Note: the PDK is modified. The flow below ran on IHP SG13G2 with a modified .lib file, in which the cells' delays, pin capacitances and power were randomly rescaled. The results are therefore not those of the original IHP SG13G2. The other PDK files (.lef, .gds, wire RC) are unchanged.

===== src/rtl/pipe_pkg.sv =====
// Shared types for the pipe_chain stage registers: slot contents, per-slot
// operation select and the default bubble payload.
package pipe_pkg;

    localparam int          SLOT_DATA_W      = 64;
    localparam logic [63:0] NOP_DATA_DEFAULT = 64'h13;

    typedef enum logic [1:0] {
        ADVANCE,
        HOLD,
        BUBBLE
    } slot_op_e;

    typedef struct packed {
        logic                   valid;
        logic                   halt;
        logic [SLOT_DATA_W-1:0] data;
    } slot_t;

    function automatic slot_t bubble_slot(input logic [SLOT_DATA_W-1:0] nop);
        slot_t b;
        b.valid = 1'b0;
        b.halt  = 1'b0;
        b.data  = nop;
        return b;
    endfunction

endpackage


===== src/rtl/pipe_slot.sv =====
// One pipeline stage register: loads the previous stage, holds, or loads a
// bubble according to the op chosen by the chain controller.
module pipe_slot
    import pipe_pkg::*;
#(
    parameter logic [SLOT_DATA_W-1:0] NOP_DATA = NOP_DATA_DEFAULT
) (
    input  logic     clk,
    input  logic     rst,
    input  slot_op_e op,
    input  slot_t    prev,
    output slot_t    cur
);

    slot_t slot_d;
    slot_t slot_q;

    always_comb begin
        slot_d = slot_q;
        case (op)
            ADVANCE: slot_d = prev;
            HOLD:    slot_d = slot_q;
            default: slot_d = bubble_slot(NOP_DATA);
        endcase
    end

    always_ff @(posedge clk) begin
        if (rst) begin
            slot_q <= bubble_slot(NOP_DATA);
        end else begin
            slot_q <= slot_d;
        end
    end

    assign cur = slot_q;

endmodule


===== src/rtl/pipe_chain.sv =====
// In-order pipeline of STAGES registers with stall (hold + bubble), flush
// (kill younger stages), halt-marker tracking and a bubble counter.
module pipe_chain
    import pipe_pkg::*;
#(
    parameter int          STAGES   = 4,
    parameter int          WIDTH    = 64,
    parameter logic [63:0] NOP_DATA = NOP_DATA_DEFAULT
) (
    input  logic                        clk,
    input  logic                        rst,
    input  logic                        in_valid,
    input  logic [WIDTH-1:0]            in_data,
    input  logic                        in_halt,
    output logic                        in_ready,
    input  logic                        stall,
    input  logic [$clog2(STAGES)-1:0]   stall_idx,
    input  logic                        flush,
    input  logic [$clog2(STAGES)-1:0]   flush_idx,
    output logic [STAGES-1:0]           stg_valid,
    output logic [STAGES*WIDTH-1:0]     stg_data,
    output logic                        out_valid,
    output logic [WIDTH-1:0]            out_data,
    output logic                        out_halt,
    output logic                        halted,
    output logic [15:0]                 bubble_cnt
);

    localparam int                     IDX_W    = $clog2(STAGES);
    localparam logic [IDX_W-1:0]       K_MAX    = IDX_W'(STAGES - 2);
    localparam logic [SLOT_DATA_W-1:0] NOP_SLOT = SLOT_DATA_W'(NOP_DATA[WIDTH-1:0]);

    logic [IDX_W-1:0] stall_k;
    logic [IDX_W-1:0] flush_k;
    logic             accept;
    logic             kill_halt;
    slot_t            in_slot;
    slot_t            last_next;
    slot_op_e         slot_op   [STAGES];
    slot_t            slot_prev [STAGES];
    slot_t            slot_cur  [STAGES];

    logic        halt_seen_d, halt_seen_q;
    logic        halted_d, halted_q;
    logic [15:0] bubble_cnt_d, bubble_cnt_q;

    always_comb begin
        stall_k  = (stall_idx > K_MAX) ? K_MAX : stall_idx;
        flush_k  = (flush_idx > K_MAX) ? K_MAX : flush_idx;
        in_ready = !rst && !stall && !flush && !halt_seen_q;
        accept   = in_valid && in_ready;

        // Once a halt marker is in flight, stage 0 only ever sees bubbles.
        in_slot = bubble_slot(NOP_SLOT);
        if (!halt_seen_q) begin
            in_slot.valid = accept;
            in_slot.halt  = in_halt && accept;
            in_slot.data  = SLOT_DATA_W'(in_data);
        end

        slot_prev[0] = in_slot;
        for (int s = 1; s < STAGES; s++) begin
            slot_prev[s] = slot_cur[s-1];
        end

        kill_halt = 1'b0;
        for (int s = 0; s < STAGES; s++) begin
            if (flush) begin
                slot_op[s] = (s <= int'(flush_k)) ? BUBBLE : ADVANCE;
                if (s <= int'(flush_k) && slot_cur[s].valid && slot_cur[s].halt) begin
                    kill_halt = 1'b1;
                end
            end else if (stall) begin
                if (s <= int'(stall_k)) begin
                    slot_op[s] = HOLD;
                end else if (s == int'(stall_k) + 1) begin
                    slot_op[s] = BUBBLE;
                end else begin
                    slot_op[s] = ADVANCE;
                end
            end else begin
                slot_op[s] = ADVANCE;
            end
        end

        // The final stage is never held, so its next value is advance or bubble.
        last_next = (slot_op[STAGES-1] == ADVANCE) ? slot_cur[STAGES-2] : bubble_slot(NOP_SLOT);

        halt_seen_d = (halt_seen_q && !kill_halt) || (accept && in_halt);
        halted_d    = halted_q || (last_next.valid && last_next.halt);

        bubble_cnt_d = bubble_cnt_q;
        if ((stall || flush) && bubble_cnt_q != 16'hFFFF) begin
            bubble_cnt_d = bubble_cnt_q + 16'd1;
        end
    end

    always_ff @(posedge clk) begin
        if (rst) begin
            halt_seen_q  <= 1'b0;
            halted_q     <= 1'b0;
            bubble_cnt_q <= 16'd0;
        end else begin
            halt_seen_q  <= halt_seen_d;
            halted_q     <= halted_d;
            bubble_cnt_q <= bubble_cnt_d;
        end
    end

    for (genvar g = 0; g < STAGES; g++) begin : g_slot
        pipe_slot #(
            .NOP_DATA (NOP_SLOT)
        ) u_slot (
            .clk  (clk),
            .rst  (rst),
            .op   (slot_op[g]),
            .prev (slot_prev[g]),
            .cur  (slot_cur[g])
        );

        assign stg_valid[g]                = slot_cur[g].valid;
        assign stg_data[g*WIDTH +: WIDTH]  = slot_cur[g].data[WIDTH-1:0];
    end

    assign out_valid  = slot_cur[STAGES-1].valid;
    assign out_data   = slot_cur[STAGES-1].data[WIDTH-1:0];
    assign out_halt   = slot_cur[STAGES-1].halt;
    assign halted     = halted_q;
    assign bubble_cnt = bubble_cnt_q;

endmodule


===== config.mk =====
export PLATFORM = ihp-sg13g2
export DESIGN_NAME = pipe_chain
export DESIGN_NICKNAME = d
export VERILOG_FILES = /design/src/rtl/pipe_pkg.sv /design/src/rtl/pipe_slot.sv /design/src/rtl/pipe_chain.sv
export SDC_FILE = /design/constraint.sdc
export NUM_CORES = 1
export LEC_CHECK = 0
export BUFFER_PORTS_ARGS = -buffer_cell sg13g2_buf_4
export CORE_AREA = 20 20 251 254
export DETAILED_ROUTE_END_ITERATION = 6
export DIE_AREA = 0 0 271 274
export GPL_ROUTABILITY_DRIVEN = 0
export LIB_FILES = /design/modified/sg13g2_stdcell_typ_1p20V_25C.lib
export PLACE_DENSITY_LB_ADDON = 0.05
export RECOVER_POWER = 50
export SLEW_MARGIN = 30
export SYNTH_ARGS = -nofsm -noshare
export SYNTH_HDL_FRONTEND = slang
export SYNTH_SLANG_ARGS = --single-unit

===== constraint.sdc =====
create_clock -name clk -period 4.2 [get_ports clk]
set_clock_uncertainty 0.1 [all_clocks]
set_input_delay 0.84 -clock clk [delete_from_list [all_inputs] [get_ports clk]]
set_output_delay 0.84 -clock clk [all_outputs]
set_load 0.01 [all_outputs]

===== ihp-sg13g2_excerpts/config.mk =====
# Some lines of ihp-sg13g2/config.mk
# A value set with ?= is a default, which the design's own settings replace.
export DONT_USE_CELLS += \
sg13g2_lgcp_1 \
sg13g2_sighold \
sg13g2_slgcp_1 \
sg13g2_dfrbp_2
export MIN_ROUTING_LAYER    ?= Metal2
export MAX_ROUTING_LAYER    ?= Metal5

===== ihp-sg13g2_excerpts/tech.lef =====
# Some lines of ihp-sg13g2/lef/sg13g2_tech.lef
LAYER Metal1
  TYPE ROUTING ;
  DIRECTION HORIZONTAL ;
  PITCH 0.42 ;
  WIDTH 0.16 ;
END Metal1
LAYER Metal2
  TYPE ROUTING ;
  DIRECTION VERTICAL ;
  PITCH 0.48 ;
  WIDTH 0.20 ;
END Metal2
LAYER Metal3
  TYPE ROUTING ;
  DIRECTION HORIZONTAL ;
  PITCH 0.42 ;
  WIDTH 0.20 ;
END Metal3
LAYER Metal4
  TYPE ROUTING ;
  DIRECTION VERTICAL ;
  PITCH 0.48 ;
  WIDTH 0.20 ;
END Metal4
LAYER Metal5
  TYPE ROUTING ;
  DIRECTION HORIZONTAL ;
  PITCH 0.42 ;
  WIDTH 0.20 ;
END Metal5
# Some lines of ihp-sg13g2/lef/sg13g2_stdcell.lef
SITE CoreSite
  CLASS CORE ;
  SIZE 0.48 BY 3.78 ;
END CoreSite

===== ihp-sg13g2_excerpts/setRC.tcl =====
# Some lines of ihp-sg13g2/setRC.tcl
# Resistance in kohm and capacitance in pF, per um of wire. Final timing uses extracted values instead.
set_layer_rc -layer Metal2 -resistance 2.53519E-03 -capacitance 1.69121E-04
set_layer_rc -layer Metal3 -resistance 1.54329E-03 -capacitance 1.82832E-04
set_layer_rc -layer Metal4 -resistance 6.31424E-04 -capacitance 1.66454E-04
set_layer_rc -layer Metal5 -resistance 6.84051E-04 -capacitance 8.57431E-05
set_wire_rc -signal -resistance 2.07259E-03 -capacitance 1.73072E-04
set_wire_rc -clock -resistance 2.48603E-03 -capacitance 1.44812E-04

===== ihp-sg13g2_excerpts/modified/cells.lib =====
/* Modified .lib (not the original IHP SG13G2 values) */
/* An excerpt, not the whole library; the values are the modified ones that the flow read. It holds,
   for a selection of cell families, the type with the most instances after synthesis of run 1. It
   also covers part of the worst setup path after synthesis of run 1. Delay tables are given for
   some arcs of that path, cut to the rows and columns near its slews and loads. The other tables
   are samples, cut to their first index points. Everything else is left out. */
/* /design/modified/sg13g2_stdcell_typ_1p20V_25C.lib (modified) */
library (sg13g2_stdcell_typ_1p20V_25C) {
  delay_model : table_lookup;
  capacitive_load_unit (1,pf);
  leakage_power_unit : "1pW";
  time_unit : "1ns";
  voltage_unit : "1V";
  nom_voltage : 1.2;
  power_lut_template (POWER_7x7ds1) {
    variable_1 : input_transition_time;
    variable_2 : total_output_net_capacitance;
  }
  lu_table_template (TIMING_DELAY_7x7ds1) {
    variable_1 : input_net_transition;
    variable_2 : total_output_net_capacitance;
  }
  power_lut_template (passive_POWER_7x1ds1) {
    variable_1 : input_transition_time;
  }
  cell (sg13g2_a22oi_1) {
    area : 10.8486;
    cell_leakage_power : 219.407;
    pin (Y) {
      direction : "output";
      function : "!((A1*A2)+(B1*B2))";
      timing () {
        related_pin : "A1";
        timing_sense : negative_unate;
        timing_type : combinational;
        cell_rise (TIMING_DELAY_7x7ds1) {
          index_1 ("0.0186, 0.0966");
          index_2 ("0.001, 0.0234");
          values ( \
            "0.0767869, 0.263481", \
            "0.11648, 0.310776" \
          );
        }
      }
      internal_power () {
        related_pin : "B2";
        rise_power (POWER_7x7ds1) {
          index_1 ("0.0186, 0.0966, 0.174");
          index_2 ("0.001, 0.0234");
          values ( \
            "0.00219724, 0.00240472", \
            "0.00197239, 0.00221272", \
            "0.00201688, 0.00219624" \
          );
        }
      }
    }
    pin (A1) {
      direction : "input";
      capacitance : 0.00270014;
      rise_capacitance : 0.0026801;
      fall_capacitance : 0.00272019;
    }
    pin (A2) {
      direction : "input";
      capacitance : 0.00269325;
      rise_capacitance : 0.00273794;
      fall_capacitance : 0.00264857;
    }
    pin (B1) {
      direction : "input";
      capacitance : 0.00264295;
      rise_capacitance : 0.00276229;
      fall_capacitance : 0.00252361;
    }
    pin (B2) {
      direction : "input";
      capacitance : 0.00262339;
      rise_capacitance : 0.00267855;
      fall_capacitance : 0.00256824;
    }
  }
  cell (sg13g2_and2_1) {
    area : 9.072;
    cell_leakage_power : 137.61;
    pin (X) {
      direction : "output";
      function : "(A*B)";
      timing () {
        related_pin : "A";
        timing_sense : positive_unate;
        timing_type : combinational;
        cell_rise (TIMING_DELAY_7x7ds1) {
          index_1 ("0.0186, 0.0966, 0.174");
          index_2 ("0.001, 0.0234, 0.039");
          values ( \
            "0.0563529, 0.11482, 0.151967", \
            "0.0837141, 0.143008, 0.180091", \
            "0.101669, 0.161666, 0.198941" \
          );
        }
      }
    }
    pin (A) {
      direction : "input";
      capacitance : 0.00211032;
      rise_capacitance : 0.00211183;
      fall_capacitance : 0.00210881;
    }
    pin (B) {
      direction : "input";
      capacitance : 0.00210498;
      rise_capacitance : 0.00214928;
      fall_capacitance : 0.00206067;
    }
  }
  cell (sg13g2_buf_1) {
    area : 7.2576;
    cell_leakage_power : 99.2853;
    pin (X) {
      direction : "output";
      function : "A";
      timing () {
        related_pin : "A";
        timing_sense : positive_unate;
        timing_type : combinational;
        cell_rise (TIMING_DELAY_7x7ds1) {
          index_1 ("0.0966, 0.174");
          index_2 ("0.0234, 0.039");
          values ( \
            "0.204442, 0.264239", \
            "0.233967, 0.29365" \
          );
        }
      }
      internal_power () {
        related_pin : "A";
        rise_power (POWER_7x7ds1) {
          index_1 ("0.0186, 0.0966, 0.174");
          index_2 ("0.001, 0.0234, 0.039");
          values ( \
            "0.00308579, 0.00330719, 0.0033015", \
            "0.00293925, 0.00312072, 0.00316219", \
            "0.00295976, 0.00309289, 0.00309754" \
          );
        }
      }
    }
    pin (A) {
      direction : "input";
      capacitance : 0.00221812;
      rise_capacitance : 0.00224688;
      fall_capacitance : 0.00218937;
    }
  }
  cell (sg13g2_buf_4) {
    area : 14.5152;
    pin (X) {
      direction : "output";
      function : "A";
      timing () {
        related_pin : "A";
        timing_sense : positive_unate;
        timing_type : combinational;
        cell_fall (TIMING_DELAY_7x7ds1) {
          index_1 ("0.0186, 0.0966");
          index_2 ("0.001, 0.0936, 0.156");
          values ( \
            "0.0855491, 0.173505, 0.222021", \
            "0.136788, 0.226125, 0.274856" \
          );
        }
      }
    }
    pin (A) {
      direction : "input";
      capacitance : 0.00362811;
      rise_capacitance : 0.00378202;
      fall_capacitance : 0.00347421;
    }
  }
  cell (sg13g2_dfrbpq_1) {
    area : 48.9888;
    cell_leakage_power : 740.248;
    pin (Q) {
      direction : "output";
      function : "IQ";
      timing () {
        related_pin : "CLK";
        timing_sense : non_unate;
        timing_type : rising_edge;
        cell_rise (TIMING_DELAY_7x7ds1) {
          index_1 ("0.0186, 0.0966, 0.174");
          index_2 ("0.001, 0.0234, 0.039");
          values ( \
            "0.159438, 0.225987, 0.270169", \
            "0.197761, 0.264896, 0.309197", \
            "0.223943, 0.290955, 0.335244" \
          );
        }
      }
    }
    pin (CLK) {
      direction : "input";
      capacitance : 0.00240962;
      rise_capacitance : 0.00258333;
      fall_capacitance : 0.00220696;
      internal_power () {
        rise_power (passive_POWER_7x1ds1) {
          index_1 ("0.0186, 0.0966");
          values ( \
            "0.0101631, 0.00980766" \
          );
        }
      }
    }
    pin (D) {
      direction : "input";
      capacitance : 0.00123507;
      rise_capacitance : 0.00122629;
      fall_capacitance : 0.00124386;
    }
    pin (RESET_B) {
      direction : "input";
      capacitance : 0.00442539;
      rise_capacitance : 0.00443403;
      fall_capacitance : 0.00441819;
    }
    ff (IQ,IQN) {
      clear : "RESET_B'";
      clocked_on : "CLK";
      next_state : "D";
    }
  }
  cell (sg13g2_inv_1) {
    area : 5.4432;
    cell_leakage_power : 67.4134;
    pin (Y) {
      direction : "output";
      function : "!(A)";
      timing () {
        related_pin : "A";
        timing_sense : negative_unate;
        timing_type : combinational;
        cell_rise (TIMING_DELAY_7x7ds1) {
          index_1 ("0.0186, 0.0966, 0.174");
          index_2 ("0.001, 0.0234, 0.039");
          values ( \
            "0.0228268, 0.0942356, 0.142232", \
            "0.0442151, 0.141391, 0.1913", \
            "0.0548998, 0.178743, 0.234473" \
          );
        }
      }
    }
    pin (A) {
      direction : "input";
      capacitance : 0.00312552;
      rise_capacitance : 0.00318193;
      fall_capacitance : 0.00306912;
    }
  }
  cell (sg13g2_mux2_1) {
    area : 18.144;
    cell_leakage_power : 320.241;
    pin (X) {
      direction : "output";
      function : "(!S*A0)+(S*A1)";
      timing () {
        related_pin : "A0";
        timing_sense : positive_unate;
        timing_type : combinational;
        cell_rise (TIMING_DELAY_7x7ds1) {
          index_1 ("0.0186, 0.0966, 0.174");
          index_2 ("0.001, 0.0234, 0.039");
          values ( \
            "0.119754, 0.2268, 0.294086", \
            "0.173586, 0.281136, 0.348568", \
            "0.210218, 0.319122, 0.386771" \
          );
        }
      }
    }
    pin (A0) {
      direction : "input";
      capacitance : 0.00278055;
      rise_capacitance : 0.00282301;
      fall_capacitance : 0.00273808;
    }
    pin (A1) {
      direction : "input";
      capacitance : 0.00288461;
      rise_capacitance : 0.0029269;
      fall_capacitance : 0.00284232;
    }
    pin (S) {
      direction : "input";
      capacitance : 0.00505031;
      rise_capacitance : 0.00509659;
      fall_capacitance : 0.00500403;
    }
  }
  cell (sg13g2_nand2_1) {
    area : 7.2576;
    cell_leakage_power : 99.1196;
    pin (Y) {
      direction : "output";
      function : "!(A*B)";
      timing () {
        related_pin : "A";
        timing_sense : negative_unate;
        timing_type : combinational;
        cell_rise (TIMING_DELAY_7x7ds1) {
          index_1 ("0.0186, 0.0966");
          index_2 ("0.001, 0.0234");
          values ( \
            "0.031578, 0.120736", \
            "0.0607508, 0.180023" \
          );
        }
      }
    }
    pin (A) {
      direction : "input";
      capacitance : 0.00222217;
      rise_capacitance : 0.00225428;
      fall_capacitance : 0.00219005;
    }
    pin (B) {
      direction : "input";
      capacitance : 0.00229315;
      rise_capacitance : 0.00238394;
      fall_capacitance : 0.00220235;
    }
  }
  cell (sg13g2_nor2_1) {
    area : 7.2576;
    cell_leakage_power : 87.8989;
    pin (Y) {
      direction : "output";
      function : "!(A+B)";
    }
    pin (A) {
      direction : "input";
      capacitance : 0.00261498;
      rise_capacitance : 0.00259047;
      fall_capacitance : 0.00263949;
    }
    pin (B) {
      direction : "input";
      capacitance : 0.00251039;
      rise_capacitance : 0.00257378;
      fall_capacitance : 0.00244699;
    }
  }
  cell (sg13g2_nor3_2) {
    area : 16.3296;
    pin (Y) {
      direction : "output";
      function : "!(A+B+C)";
      timing () {
        related_pin : "C";
        timing_sense : negative_unate;
        timing_type : combinational;
        cell_rise (TIMING_DELAY_7x7ds1) {
          index_1 ("0.0186, 0.0966, 0.174");
          index_2 ("0.001, 0.0468, 0.078");
          values ( \
            "0.0587983, 0.321978, 0.496264", \
            "0.0882998, 0.359206, 0.534402", \
            "0.106415, 0.398079, 0.573203" \
          );
        }
      }
    }
    pin (A) {
      direction : "input";
      capacitance : 0.00495333;
      rise_capacitance : 0.00489676;
      fall_capacitance : 0.0050099;
    }
    pin (B) {
      direction : "input";
      capacitance : 0.00494655;
      rise_capacitance : 0.00494513;
      fall_capacitance : 0.00494796;
    }
    pin (C) {
      direction : "input";
      capacitance : 0.00479179;
      rise_capacitance : 0.00493911;
      fall_capacitance : 0.00464446;
    }
  }
  cell (sg13g2_o21ai_1) {
    area : 9.072;
    cell_leakage_power : 220.354;
    pin (Y) {
      direction : "output";
      function : "!((A1+A2)*B1)";
      timing () {
        related_pin : "A1";
        timing_sense : negative_unate;
        timing_type : combinational;
        cell_rise (TIMING_DELAY_7x7ds1) {
          index_1 ("0.0186, 0.0966");
          index_2 ("0.001, 0.0234");
          values ( \
            "0.0922413, 0.308605", \
            "0.131581, 0.353324" \
          );
        }
      }
    }
    pin (A1) {
      direction : "input";
      capacitance : 0.00266352;
      rise_capacitance : 0.0027367;
      fall_capacitance : 0.00259035;
    }
    pin (A2) {
      direction : "input";
      capacitance : 0.00263907;
      rise_capacitance : 0.00278676;
      fall_capacitance : 0.00249139;
    }
    pin (B1) {
      direction : "input";
      capacitance : 0.00253561;
      rise_capacitance : 0.0026067;
      fall_capacitance : 0.00246452;
    }
  }
  cell (sg13g2_or2_1) {
    area : 9.072;
    cell_leakage_power : 188.428;
    pin (X) {
      direction : "output";
      function : "(A+B)";
      timing () {
        related_pin : "A";
        timing_sense : positive_unate;
        timing_type : combinational;
        cell_fall (TIMING_DELAY_7x7ds1) {
          index_1 ("0.0186, 0.0966");
          index_2 ("0.001, 0.0234");
          values ( \
            "0.0927283, 0.157376", \
            "0.122088, 0.187558" \
          );
        }
      }
    }
    pin (A) {
      direction : "input";
      capacitance : 0.00182687;
      rise_capacitance : 0.00181988;
      fall_capacitance : 0.00183386;
    }
    pin (B) {
      direction : "input";
      capacitance : 0.00169987;
      rise_capacitance : 0.00173823;
      fall_capacitance : 0.0016615;
    }
  }
  cell (sg13g2_tiehi) {
    area : 7.2576;
    cell_leakage_power : 83.0345;
    pin (L_HI) {
      direction : "output";
      function : "1";
    }
  }
  cell (sg13g2_xnor2_1) {
    area : 14.5152;
    cell_leakage_power : 214.244;
    pin (Y) {
      direction : "output";
      function : "!(A^B)";
      timing () {
        related_pin : "A";
        timing_sense : non_unate;
        timing_type : combinational;
        cell_rise (TIMING_DELAY_7x7ds1) {
          index_1 ("0.0186, 0.0966");
          index_2 ("0.001, 0.0234, 0.039");
          values ( \
            "0.0478686, 0.164045, 0.243185", \
            "0.0721053, 0.192353, 0.271814" \
          );
        }
      }
    }
    pin (A) {
      direction : "input";
      capacitance : 0.0062964;
      rise_capacitance : 0.00633358;
      fall_capacitance : 0.00625923;
    }
    pin (B) {
      direction : "input";
      capacitance : 0.00569891;
      rise_capacitance : 0.00572276;
      fall_capacitance : 0.00567505;
    }
  }
}

Results with the modified .lib:
* Word-level counts from Yosys, hierarchy flattened
Index checks and enable logic that the tools add are counted.
** Storage, ports and cells
- Flip-flop bits (word level) :: 282
- Memories kept :: 0
- ROM bits :: 0
- Input port bits :: 74
- Latch bits :: 0
- Output and inout bits :: 344
- RAM bits :: 0
** Operators by class
- Shifts and indexed selects :: 0
- $add $sub $neg :: 2
- Multiplexer cells :: 33
- Eq/ne operators :: 8
- Divide/modulo/power cells :: 0
- Reduce and logical (&&, ||, !) cells :: 27
- $lt $le $gt $ge :: 8
- Multipliers :: 0
- Bitwise logic cells :: 0
** Operators with widths (count)
- one-hot mux 66 bit (2 select lines) :: 4
- 2-to-1 mux 66 bit :: 2
- 2-to-1 mux 2 bit :: 18
- == test 2 x 32 -> 1 bit, first input constant :: 1
- == test 3 x 32 -> 1 bit, first input constant :: 1
- adder 16 x 1 -> 16 bit, second input constant :: 1
- inequality test 16 bit, second input constant :: 1
- logical AND 1 bit :: 15
- 2-to-1 mux 1 bit :: 9
- == test 2 x 1 -> 1 bit, second input constant :: 4
- less-or-equal comparator 2 bit, first input constant :: 4
- logical NOT 2 bit :: 4
- logical NOT 1 bit :: 5
- greater-than comparator 2 bit, second input constant :: 2
- less-or-equal comparator 1 x 2 -> 1 bit, first input constant :: 2
- adder 2 x 1 -> 3 bit, second input constant :: 1
- == test 2 x 3 -> 1 bit, first input constant :: 1
- logical OR 1 bit :: 3

* Longest topological paths before layout
Gate-level depths: netlist of run 1.
- Word-level depth :: 14
- Depth in mapped cells :: 8
- Mapped depth without buffers :: 4

* By module
Synthesis of run 1 repeated with hierarchy kept, for this count alone.
** Second synthesis, totals
- Cells, all modules :: 1410
- Area total of the unflattened synthesis :: 25376.2 um2
** Modules (own cells, without submodules)
- pipe_slot :: sequential area each 3233.3 um2, area each 5573.8 um2, cells an instance 285, instances 4
- pipe_chain :: sequential area each 881.8 um2, area each 3080.8 um2, cells an instance 270, instances 1

* Worst setup path before layout of run 1
OpenSTA, ideal clock, no wires.
- Kind :: input -> output
- Start point :: input flush
- End point :: output in_ready
- Arrival :: 1.542 ns
- Path buffers :: 3
- Required time :: 3.260 ns
- Slack :: 1.718 ns
- Cell stages on the path :: 5
- Cells stage by stage :: buf_4 or2_1 buf_4 nor3_2 buf_1
** On the way
- Cells in the longest elaborated chain, start to end :: 3
** Ends and longest elaborated chain
- from (decl) :: RTL line pipe_chain.sv:18 : input logic flush,
- logical NOT 1 bit :: RTL line pipe_chain.sv:50 : in_ready = !rst && !stall && !flush && !halt_seen_q;
- logical AND 1 bit (2 in a row) :: RTL line pipe_chain.sv:50
- to (decl) :: RTL line pipe_chain.sv:15 : output logic in_ready,
Every way passes these cells.

* Final worst setup path of run 1
- Start point :: input rst
- End point :: output in_ready
** On the way
- Cells in the longest elaborated chain, start to end :: 4
** Ends and longest elaborated chain
- from (decl) :: RTL line pipe_chain.sv:11 : input logic rst,
- logical NOT 1 bit :: RTL line pipe_chain.sv:50
- logical AND 1 bit (3 in a row) :: RTL line pipe_chain.sv:50
Every way passes these cells.

* Cells and area after synthesis of run 1, for the excerpt's cell types
** Instances and area
- buf_1 :: count 294, area of all instances 2133.7 um2
- dfrbpq_1 :: count 282, area of all instances 13814.8 um2
- a22oi_1 :: count 198, area of all instances 2148.0 um2
- nor2_1 :: count 133, area of all instances 965.3 um2
- inv_1 :: count 79, area of all instances 430.0 um2
- and2_1 :: count 70, area of all instances 635.0 um2
- nand2_1 :: count 13, area of all instances 94.3 um2
- o21ai_1 :: count 10, area of all instances 90.7 um2
- or2_1 :: count 8, area of all instances 72.6 um2
- buf_4 :: count 4, area of all instances 58.1 um2
- mux2_1 :: count 2, area of all instances 36.3 um2
- xnor2_1 :: count 2, area of all instances 29.0 um2
- nor3_2 :: count 1, area of all instances 16.3 um2
- tiehi :: count 1, area of all instances 7.3 um2
- types not in the excerpt (20) :: count 97, area of all instances 1065.1 um2
- total :: count 1194, area of all instances 21596.6 um2

* Slew, load and delay along the worst setup path after synthesis of run 1
OpenSTA, ideal clock, no wires.
** Launch
- Kind :: input -> output
- Arrival at the input port :: 0.8400 ns
** Arc by arc
- buf_4 :: arc A -> X, transitions fall -> fall, input transition 0.0000 ns, load 0.0223 pF, cell delay 0.0935 ns
- or2_1 :: arc A -> X, transitions fall -> fall, input transition 0.0429 ns, load 0.0035 pF, cell delay 0.1090 ns
- buf_4 :: arc A -> X, transitions fall -> fall, input transition 0.0295 ns, load 0.0234 pF, cell delay 0.1140 ns
- nor3_2 :: arc C -> Y, transitions fall -> rise, input transition 0.0452 ns, load 0.0105 pF, cell delay 0.1241 ns
- buf_1 :: arc A -> X, transitions rise -> rise, input transition 0.1342 ns, load 0.0346 pF, cell delay 0.2618 ns
** At the end point
- Arrival :: 1.5425 ns
- Required time :: 3.2600 ns
- Slack :: 1.7175 ns

Results with the modified .lib:
==> results of run 1 <==
==> metal layers <==
metal	share of wire	track usage
Metal5	0.00015	0
Metal4	0.012	0
Metal3	0.45	0.144
Metal2	0.54	0.222
==> cells by family after synthesis <==
family                 count (synthesis)
AO/OA/AOI/OAI                        223
AND/OR/NAND/NOR                      270
buffers and inverters                413
other                                  1
XOR/XNOR                               3
flip-flops                           282
multiplexers                           2
==> worst max path at each step <==
stage / from / endpoint / slack (ns) / cells past startpoint
6_report: rst / in_ready / 1.56 / 4
5_1_grt: rst / in_ready / 1.45 / 4
4_1_cts: rst / in_ready / 1.67 / 4
3_5_place_dp: stall / g_slot[2].u_slot.cur[54] / 1.32 / 7
3_3_place_gp: stall / g_slot[3].u_slot.cur[23] / 1.37 / 7
2_1_floorplan: flush / in_ready / 1.72 / 5
==> final cells by class <==
type | count | area, um^2
Clock buffer | 50 | 2070
Fill cell | 2895 | 24300
Inverter | 79 | 430
Multi-Input combinational cell | 498 | 4740
Sequential cell | 282 | 13800
Tie cell | 282 | 2050
Timing Repair Buffer | 513 | 5730
==> critical path: stages <==
cell    delay (ns)
buf_1         0.20
buf_1         0.26
nor3_2        0.20
buf_4         0.21
==> registers in the layout, indices dropped and copies added (netlist names) <==
| name | flops |
|---|---|
| halted | 1 |
| bubble_cnt | 16 |
| g_slot.u_slot.cur | 264 |
| halt_seen_q | 1 |
==> per-stage QoR <==
step	worst slack (ns)	util
2_1_floorplan	1.72	-
3_3_place_gp	1.37	0.524
3_5_place_dp	1.32	0.524
4_1_cts	1.67	0.563
5_1_grt	1.45	0.543
6_report	1.56	0.543
==> power by group through the flow <==
stage,logic (mW),registers (mW),clock network [mW]
floorplan,0.101,3.41,0
global placement,0.181,3.42,0
detailed placement,0.182,3.42,0
CTS,0.183,3.38,1.63
global route,0.203,3.38,1.72
finish,0.175,3.38,1.60
==> cell usage after synthesis <==
cell      instances
or2_1             8
nor2_2            1
nand3b_1          1
nor2b_2           1
dfrbpq_1        282
nand4_1           7
nor3_1            6
xnor2_1           2
nor3_2            1
nand2_1          13
a221oi_1          1
nor4_1            3
xor2_1            1
inv_1            79
and2_1           70
nor2_1          133
tiehi             1
and3_1            2
a21o_1            1
nand3_1           9
a22oi_1         198
a21oi_1          13
nand2b_1          3
buf_8             5
buf_2            31
buf_1           294
or3_1             2
mux2_1            2
buf_4             4
nor4_2            1
or4_1             4
o21ai_1          10
nor2b_1           1
and4_1            4
==> key figures, run 1 <==
Synthesis
  – Cell taking the most area after synthesis: dfrbpq_1
  – Synth Register Bits: between 200 and 300
  – Synth top area share: 0.640
  – YS warnings: 1
  – Largest family of logic cells by synthesized area: buffers and inverters
  – Seq/Total Area, Yosys: 0.640
  – Compound-Gate Fraction of Synth Area: 0.110
  – Mapped Area: 21,600 um^2
  – Syn Inst Count: about 1,200
  – Mux contribution to synthesized area: 0.00168
  – Top cells by area, synth: dfrbpq_1 (64%), a22oi_1 (9.9%), buf_1 (9.9%)
  – Synth Area per Inst: about 18 um^2
  – Simple logic cell fraction of the synthesized area: 0.106
  – Post-synthesis xor/xnor area fraction: 0.00202
  – Count of different cell masters after synthesis: 34

Pwr
  – Switching power: 901 uW
  – Worst VDD drop: roughly 3200 uV
  – Comb power frac: 0.034
  – Clock power share: 0.310
  – Register share of total power: 0.656
  – P_int: 4.25 mW
  – Power Dens Cells: approximately 180 nW/um^2
  – Sw frac: 0.175
  – Total Power: 5.16 mW
  – Leakage power total: approximately 2300 nW

Floorplanning
  – Initial core utilization: 0.407
  – Core area: 53,100 um^2
  – IO Pins: about 420
  – Area of the die: between 70,000 and 80,000 um^2
  – Die width: 271 um
  – Tap cell count: 0
  – Core Rows: around 60
  – Die Ht: between 200 and 300 um

Clocking
  – Hold_buf cts: 0
  – H-tree depth: 3
  – # resized after CTS: 0
  – Post-CTS Setup Inserts: 0
  – Clk buf depth: 3
  – Num CTS Buffers: between 40 and 50
  – Clk pin slew, worst setup/hold paths: around 0.030 ns
  – CTS tree: built
  – Root Driver: buf_8
  – Worst skew pair latency: 0.44 ns
  – CTS sink count: around 280

Drt
  – Metal3 WL: approximately 23 mm
  – DR WL Metal4: 623 um
  – Vias per cell: 5.15
  – Wirelength per Cell: 30.7 um
  – Detailed-route via count: just under 9,000
  – Initial DRC Count: ~340
  – Antenna Nets Post-Route: 0
  – Residual DRC: 0
  – Drt pass-1 iters: 4
  – Metal2 Wirelength: between 20 and 30 mm
  – Post-Route WL: about 52 mm

Timing
  – Post-route setup TNS: 0 ns
  – Unrepaired setup endpoints after global routing: false
  – Period Utilization, post-route: 0.629
  – Final Hold Fails: 0
  – F_max: between 300 and 400 MHz
  – Final-report setup violation count: 0
  – Worst Tran Pin Value: roughly 0.65 ns
  – Slew HR: 0.741
  – Period minus WS final: between 2 and 3 ns
  – Final hold slack: roughly 0.17 ns
  – Max-fanout violation count: 0
  – Count of pins over their slew limit: 0

Min path
  – Worst hold path startpoint: g_slot[2].u_slot.cur[24]
  – Hold Crit Depth: 1
  – Hold Path Sink: g_slot[3].u_slot.cur[24]
  – Hold WC Path Type: register to register

Placed design
  – DP Area: 27,800 um^2
  – PortBufs: around 420
  – Placed Cells: approximately 1,700
  – HPWL Detailed: 42.8 mm

Critical path
  – R2r setup slk: between 2 and 2.5 ns
  – Worst Path Class, Setup: input pin to output pin
  – Startpoint Class: input pin
  – Crit path DAT: between 1.5 and 2 ns
  – Worst R2R Start: bubble_cnt[9]
  – Required time of the worst setup path: about 3.3 ns
  – Crit Path Max Fanout: 8
  – RR Endpoint: bubble_cnt[10]
  – Endpoint class of the critical path: output pin
  – Path depth of the worst reg2reg path: 5

Layout
  – Antenna cells: 0
  – Non-filler cells, final: approximately 1,700
  – Share of layout cells above drive strength 1: 0.105
  – Nets: 1,775
  – Final instance area: between 20,000 and 30,000 um^2
  – Most frequent cells in the layout: dfrbpq_1 (282), tiehi (282), buf_1 (236)
  – Layout area overhead: 33.5%

Run status
  – Status: finished clean

GRT
  – First-pass GRT wire length: roughly 75 mm
  – Initial antenna violation count: 0
  – Vias in the first global route: 9,227
  – GR Overflow Total: 0
  – Total GRT Usage: 0.0897
  – Largest net degree at the start of global routing: 9

Flow run
  – Max cap viols: 0
(Power assumes the default switching activity.)
==> run 2, diff against run 1 <==
==> constraint.sdc (replaced) <==
create_clock -name clk -period 2.59 [get_ports clk]
set_clock_uncertainty 0.1 [all_clocks]
set_input_delay 0.518 -clock clk [delete_from_list [all_inputs] [get_ports clk]]
set_output_delay 0.518 -clock clk [all_outputs]
set_load 0.01 [all_outputs]
Results with the modified .lib:
==> run 2 against run 1 <==
Compared with the run above: cell count grew 1.1%; wire length shrank 0.94%; count of clock-buffer cells in the layout is the same; combinational power grew 65%; flip-flop and latch count is the same; critical path type unchanged.
==> key figures, run 2 (synthesis results as in run 1) <==
Pwr
  – Leakage power total: 2290 nW (-1.2%)
  – Power Dens Cells: 287 nW/um^2 (+60%)
  – Worst VDD drop: 17,600 uV (+450%)

Layout
  – Layout area overhead: 34.8%
  – Non-filler cells, final: 1,722 (+1.1%)
  – Antenna cells: 0 (unchanged)
  – Nets: 1,793 (+1.0%)
  – Final instance area: 29,100 um^2 (+0.97%)
  – Share of layout cells above drive strength 1: 0.125 (+0.0198)
  – Most frequent cells in the layout: dfrbpq_1 (282), tiehi (282), buf_1 (226)
  – Largest register FFs: 264 (unchanged)

Timing
  – Count of pins over their slew limit: 0 (unchanged)
  – Final-report setup violation count: 0 (unchanged)
  – Period Utilization, post-route: 0.784
  – Post-route setup TNS: 0 ns (unchanged)
  – Unrepaired setup endpoints after global routing: false
  – Final Hold Fails: 0 (unchanged)
  – Worst Tran Pin Value: 0.382 ns (-0.268 ns)
  – Max-fanout violation count: 0 (unchanged)
  – Slew HR: 0.848 (+0.107)
  – Period minus WS final: just over 2 ns
  – F_max: between 400 and 500 MHz

GRT
  – Total GRT Usage: 0.0896 (about the same)
  – Largest net degree at the start of global routing: 9 (unchanged)
  – GR Overflow Total: 0 (unchanged)
  – Initial antenna violation count: 0 (unchanged)
  – First-pass GRT wire length: 75.2 mm (-0.23%)
  – Vias in the first global route: 9,277 (+0.54%)

Critical path
  – CP cell instances: buf_1 > or2_1 > nor3_1 > buf_1 > buf_4
  – Crit path DAT: 1.41 ns (-0.29 ns)
  – CP max stage delay: 0.21 ns (-0.05 ns)
  – Endpoint class of the critical path: output pin
  – Required time of the worst setup path: 1.97 ns (-1.29 ns)
  – Crit Path Max Fanout: 8 (unchanged)
  – Slowest-stage cell, CP: or2_1
  – Crit-path most repeated cell: buf_1
  – Worst Path Class, Setup: input pin to output pin
  – Startpoint Class: input pin

Placed design
  – Placed Cells: 1,672 (+1.1%)
  – HPWL Detailed: 42.5 mm (-0.76%)
  – PortBufs: 417 (unchanged)
  – DP Area: 28,000 um^2 (+0.63%)

Clocking
  – Clk buf depth: 3 (unchanged)
  – # resized after CTS: 0 (unchanged)
  – CTS tree: built
  – Worst skew pair latency: 0.45 ns (about the same)
  – Num CTS Buffers: 45 (unchanged)
  – Post-CTS Setup Inserts: 0 (unchanged)
  – Hold_buf cts: 0 (unchanged)
  – H-tree depth: 3 (unchanged)
  – CTS sink count: 282 (unchanged)
  – Root Driver: buf_8
  – Clk pin slew, worst setup/hold paths: 0.04 ns (about the same)

Floorplanning
  – Initial core utilization: 0.407 (unchanged)
  – Die Ht: 274 um (unchanged)
  – Area of the die: 74,300 um^2 (unchanged)
  – Core Rows: 61 (unchanged)
  – Tap cell count: 0 (unchanged)
  – Core area: 53,100 um^2 (unchanged)
  – Die width: 271 um (unchanged)
  – IO Pins: 418 (unchanged)

Min path
  – Hold WC Path Type: register to register

Drt
  – Vias per cell: 5.02 (-2.6%)
  – Residual DRC: 0 (unchanged)
  – Drt pass-1 iters: 4 (unchanged)
  – Antenna Nets Post-Route: 0 (unchanged)
  – Wirelength per Cell: 30.1 um (-2.0%)
  – Post-Route WL: 51.8 mm (-0.94%)
  – Initial DRC Count: 340 (-0.29%)
  – Detailed-route via count: 8,641 (-1.6%)

Run status
  – Status: finished clean

Flow run
  – Max cap viols: 0 (unchanged)
==> run 2: critical path: cells and delay by family <==
kind	cells	cell delay [ns]
AND/OR/NAND/NOR	2	0.39
buffers and inverters	3	0.51
==> run 2: report_power, final <==
part | internal (mW) | switching [mW] | total [mW]
Clock | 1.37 | 1.20 | 2.57
Sequential | 5.45 | 0.0320 | 5.48
Combinational | 0.0801 | 0.207 | 0.288
==> run 2: final timing paths <==
path	start	endpoint	slack (ns)	cells after the start
worst max-delay path	stall	in_ready	0.56	5
worst min-delay path	g_slot[2].u_slot.cur[41]	g_slot[3].u_slot.cur[41]	0.17	1
worst max register to register	bubble_cnt[8]	bubble_cnt[10]	0.83	5
worst min register to register	g_slot[2].u_slot.cur[41]	g_slot[3].u_slot.cur[41]	0.17	1
==> run 2: area by class of cell <==
cell class | count | area, um^2
flip-flops and latches | 282 | 13800
fillers | 2942 | 24000
repair buffers | 531 | 6010
clock buffers | 50 | 2070
multi-input cells | 498 | 4750
tie cells | 282 | 2050
inverters | 79 | 430
==> run 2: metal layers <==
layer | part of all wire | track usage | up-vias | wire length [um]
Metal1 | - | - | 4761 | -
Metal2 | 0.54 | 0.223 | 3814 | 28200
Metal3 | 0.44 | 0.143 | 64 | 22900
Metal4 | 0.014 | 0 | 2 | 705
Metal5 | 0.00014 | 0 | - | 7
==> run 2: through the flow <==
step / hold WS, ns / utilization / power [mW] / setup WS, ns
floorplan: 0.153 / - / 5.69 / 0.752
global placement: 0.168 / 0.527 / 5.85 / 0.389
detailed placement: 0.169 / 0.527 / 5.85 / 0.398
CTS: 0.169 / 0.566 / 8.41 / 0.650
global route: 0.160 / 0.548 / 8.59 / 0.449
finish: 0.167 / 0.548 / 8.34 / 0.559
==> run 3, diff against run 2 <==
==> constraint.sdc (replaced) <==
create_clock -name clk -period 1.9 [get_ports clk]
set_clock_uncertainty 0.1 [all_clocks]
set_input_delay 0.38 -clock clk [delete_from_list [all_inputs] [get_ports clk]]
set_output_delay 0.38 -clock clk [all_outputs]
set_load 0.01 [all_outputs]
Results with the modified .lib:
==> run 3 against run 2 <==
Compared with the run above: first-iteration DRC count decreased by 14%; sequential power increased by 36%; via count increased by 1.3%; worst setup slack got worse by 0.32 ns; critical path type is now input pin to register; critical endpoint is now g_slot[1].u_slot.cur[43]; largest cell class unchanged; largest power group unchanged; highest routed layer is now Metal4.
==> key figures, run 3 (synthesis results as in run 1) <==
Run status
  – Status: finished clean

Drt
  – Post-Route WL: 52.2 mm (+0.85%)
  – Metal3 WL: 23.3 mm (+1.8%)
  – Vias per cell: 5.05 (+0.58%)
  – Residual DRC: 0 (unchanged)
  – Detailed-route via count: 8,752 (+1.3%)
  – Wirelength per Cell: 30.1 um (+0.15%)
  – Drt pass-1 iters: 4 (unchanged)
  – Initial DRC Count: 293 (-14%)
  – Top layer in use: Metal4
  – Metal2 Wirelength: 28.4 mm (+0.75%)
  – DR WL Metal4: 533 um (-24%)
  – Antenna Nets Post-Route: 0 (unchanged)

Critical path
  – Slowest-stage cell, CP: buf_1
  – Worst Path Class, Setup: input pin to register
  – CP cell instances: buf_1 > nor2_1 > a21o_1 > buf_1 > buf_2 > a22oi_1 > nor2_1
  – CP max stage delay: 0.35 ns (+0.14 ns)
  – Startpoint Class: input pin
  – Endpoint class of the critical path: register
  – Required time of the worst setup path: 2.10 ns (+0.13 ns)
  – Crit Path Max Fanout: 8 (unchanged)
  – Crit path DAT: 1.86 ns (+0.45 ns)

Floorplanning
  – Die width: 271 um (unchanged)
  – IO Pins: 418 (unchanged)
  – Initial core utilization: 0.407 (unchanged)
  – Tap cell count: 0 (unchanged)
  – Core area: 53,100 um^2 (unchanged)
  – Die Ht: 274 um (unchanged)
  – Area of the die: 74,300 um^2 (unchanged)
  – Core Rows: 61 (unchanged)

Clocking
  – H-tree depth: 3 (unchanged)
  – Post-CTS Setup Inserts: 0 (unchanged)
  – Worst skew pair latency: 0.44 ns (about the same)
  – Num CTS Buffers: 45 (unchanged)
  – Clk buf depth: 3 (unchanged)
  – CTS sink count: 282 (unchanged)
  – Root Driver: buf_8
  – Clk pin slew, worst setup/hold paths: 0.04 ns (about the same)
  – Hold_buf cts: 0 (unchanged)
  – # resized after CTS: 0 (unchanged)
  – CTS tree: built

GRT
  – First-pass GRT wire length: 75.7 mm (+0.62%)
  – GR Overflow Total: 0 (unchanged)
  – Vias in the first global route: 9,355 (+0.84%)
  – Largest net degree at the start of global routing: 9 (unchanged)
  – Total GRT Usage: 0.0902 (+0.000537)
  – Initial antenna violation count: 0 (unchanged)

Timing
  – Max-fanout violation count: 0 (unchanged)
  – Unrepaired setup endpoints after global routing: false
  – Period minus WS final: between 1.5 and 2 ns
  – Final Hold Fails: 0 (unchanged)
  – Final hold slack: 0.0626 ns (-0.105 ns)
  – Count of pins over their slew limit: 0 (unchanged)
  – Final-report setup violation count: 0 (unchanged)
  – Slew HR: 0.831 (-0.0168)
  – F_max: between 600 and 700 MHz
  – Period Utilization, post-route: 0.876
  – Post-route setup TNS: 0 ns (unchanged)
  – Worst Tran Pin Value: 0.424 ns (+0.0420 ns)
  – Post-route worst setup slack: 0.235 ns (-0.324 ns)

Layout
  – Share of layout cells above drive strength 1: 0.193 (+0.0678)
  – Largest register FFs: 264 (unchanged)
  – Final instance area: 29,800 um^2 (+2.4%)
  – Most frequent cells in the layout: dfrbpq_1 (282), tiehi (282), buf_4 (261)
  – Nets: 1,805 (+0.67%)
  – Layout area overhead: 38.0%
  – Final core utilization: 0.561 (+0.0129)
  – Antenna cells: 0 (unchanged)
  – Fillers: 2,890 (-1.8%)

Placed design
  – HPWL Detailed: 42.7 mm (+0.48%)
  – DP Area: 28,300 um^2 (+1.1%)
  – Dpl ws: -0.0850 ns (-0.483 ns)
  – PortBufs: 417 (unchanged)

Pwr
  – Worst VDD drop: 3960 uV (-78%)
  – Leakage power total: 2260 nW (-1.5%)
  – Power Dens Cells: 383 nW/um^2 (+34%)

Min path
  – Hold WC Path Type: input pin to register

Flow run
  – Max cap viols: 0 (unchanged)
-- run 3: final cells by class --
type / count / area, um^2 / area share
Sequential cell: 282 / 13800 / 0.464
Timing Repair Buffer: 543 / 6690 / 0.224
Multi-Input combinational cell: 498 / 4750 / 0.160
Clock buffer: 50 / 2070 / 0.0695
Tie cell: 282 / 2050 / 0.0687
Inverter: 79 / 430 / 0.0144
-- run 3: stage by stage --
step | power (mW) | std cells
4_1_cts | 11.5 | 1734
3_3_place_gp | 7.99 | 1682
6_report | 11.4 | 1734
5_1_grt | 11.8 | 1734
3_5_place_dp | 7.99 | 1684
2_1_floorplan | 7.76 | 1475
-- run 3: power breakdown --
group | internal [mW] | switching (mW)
Sequential | 7.43 | 0.0437
Clock | 1.86 | 1.65
Combinational | 0.126 | 0.291
Total | 9.42 | 1.99
-- run 3: routing by layer --
layer | track usage | up-vias
Metal2 | 0.222 | 3897
Metal3 | 0.146 | 60
Metal4 | 0 | 0
Metal1 | - | 4795
Metal5 | 0 | -
-- run 3: final timing paths --
check	from	to	slack, ns	cells after the start
setup / recovery	stall	g_slot[1].u_slot.cur[43]	0.24	7
hold / removal	rst	g_slot[2].u_slot.cur[64]	0.06	2
setup reg to reg	bubble_cnt[8]	bubble_cnt[8]	0.25	5
hold reg to reg	g_slot[2].u_slot.cur[36]	g_slot[3].u_slot.cur[36]	0.17	1
-- run 3: worst max-delay path: cells and delay by family --
kind	cells	cell delay [ns]
compound gates	2	0.39
buf+inv	3	0.76
simple gates	2	0.34
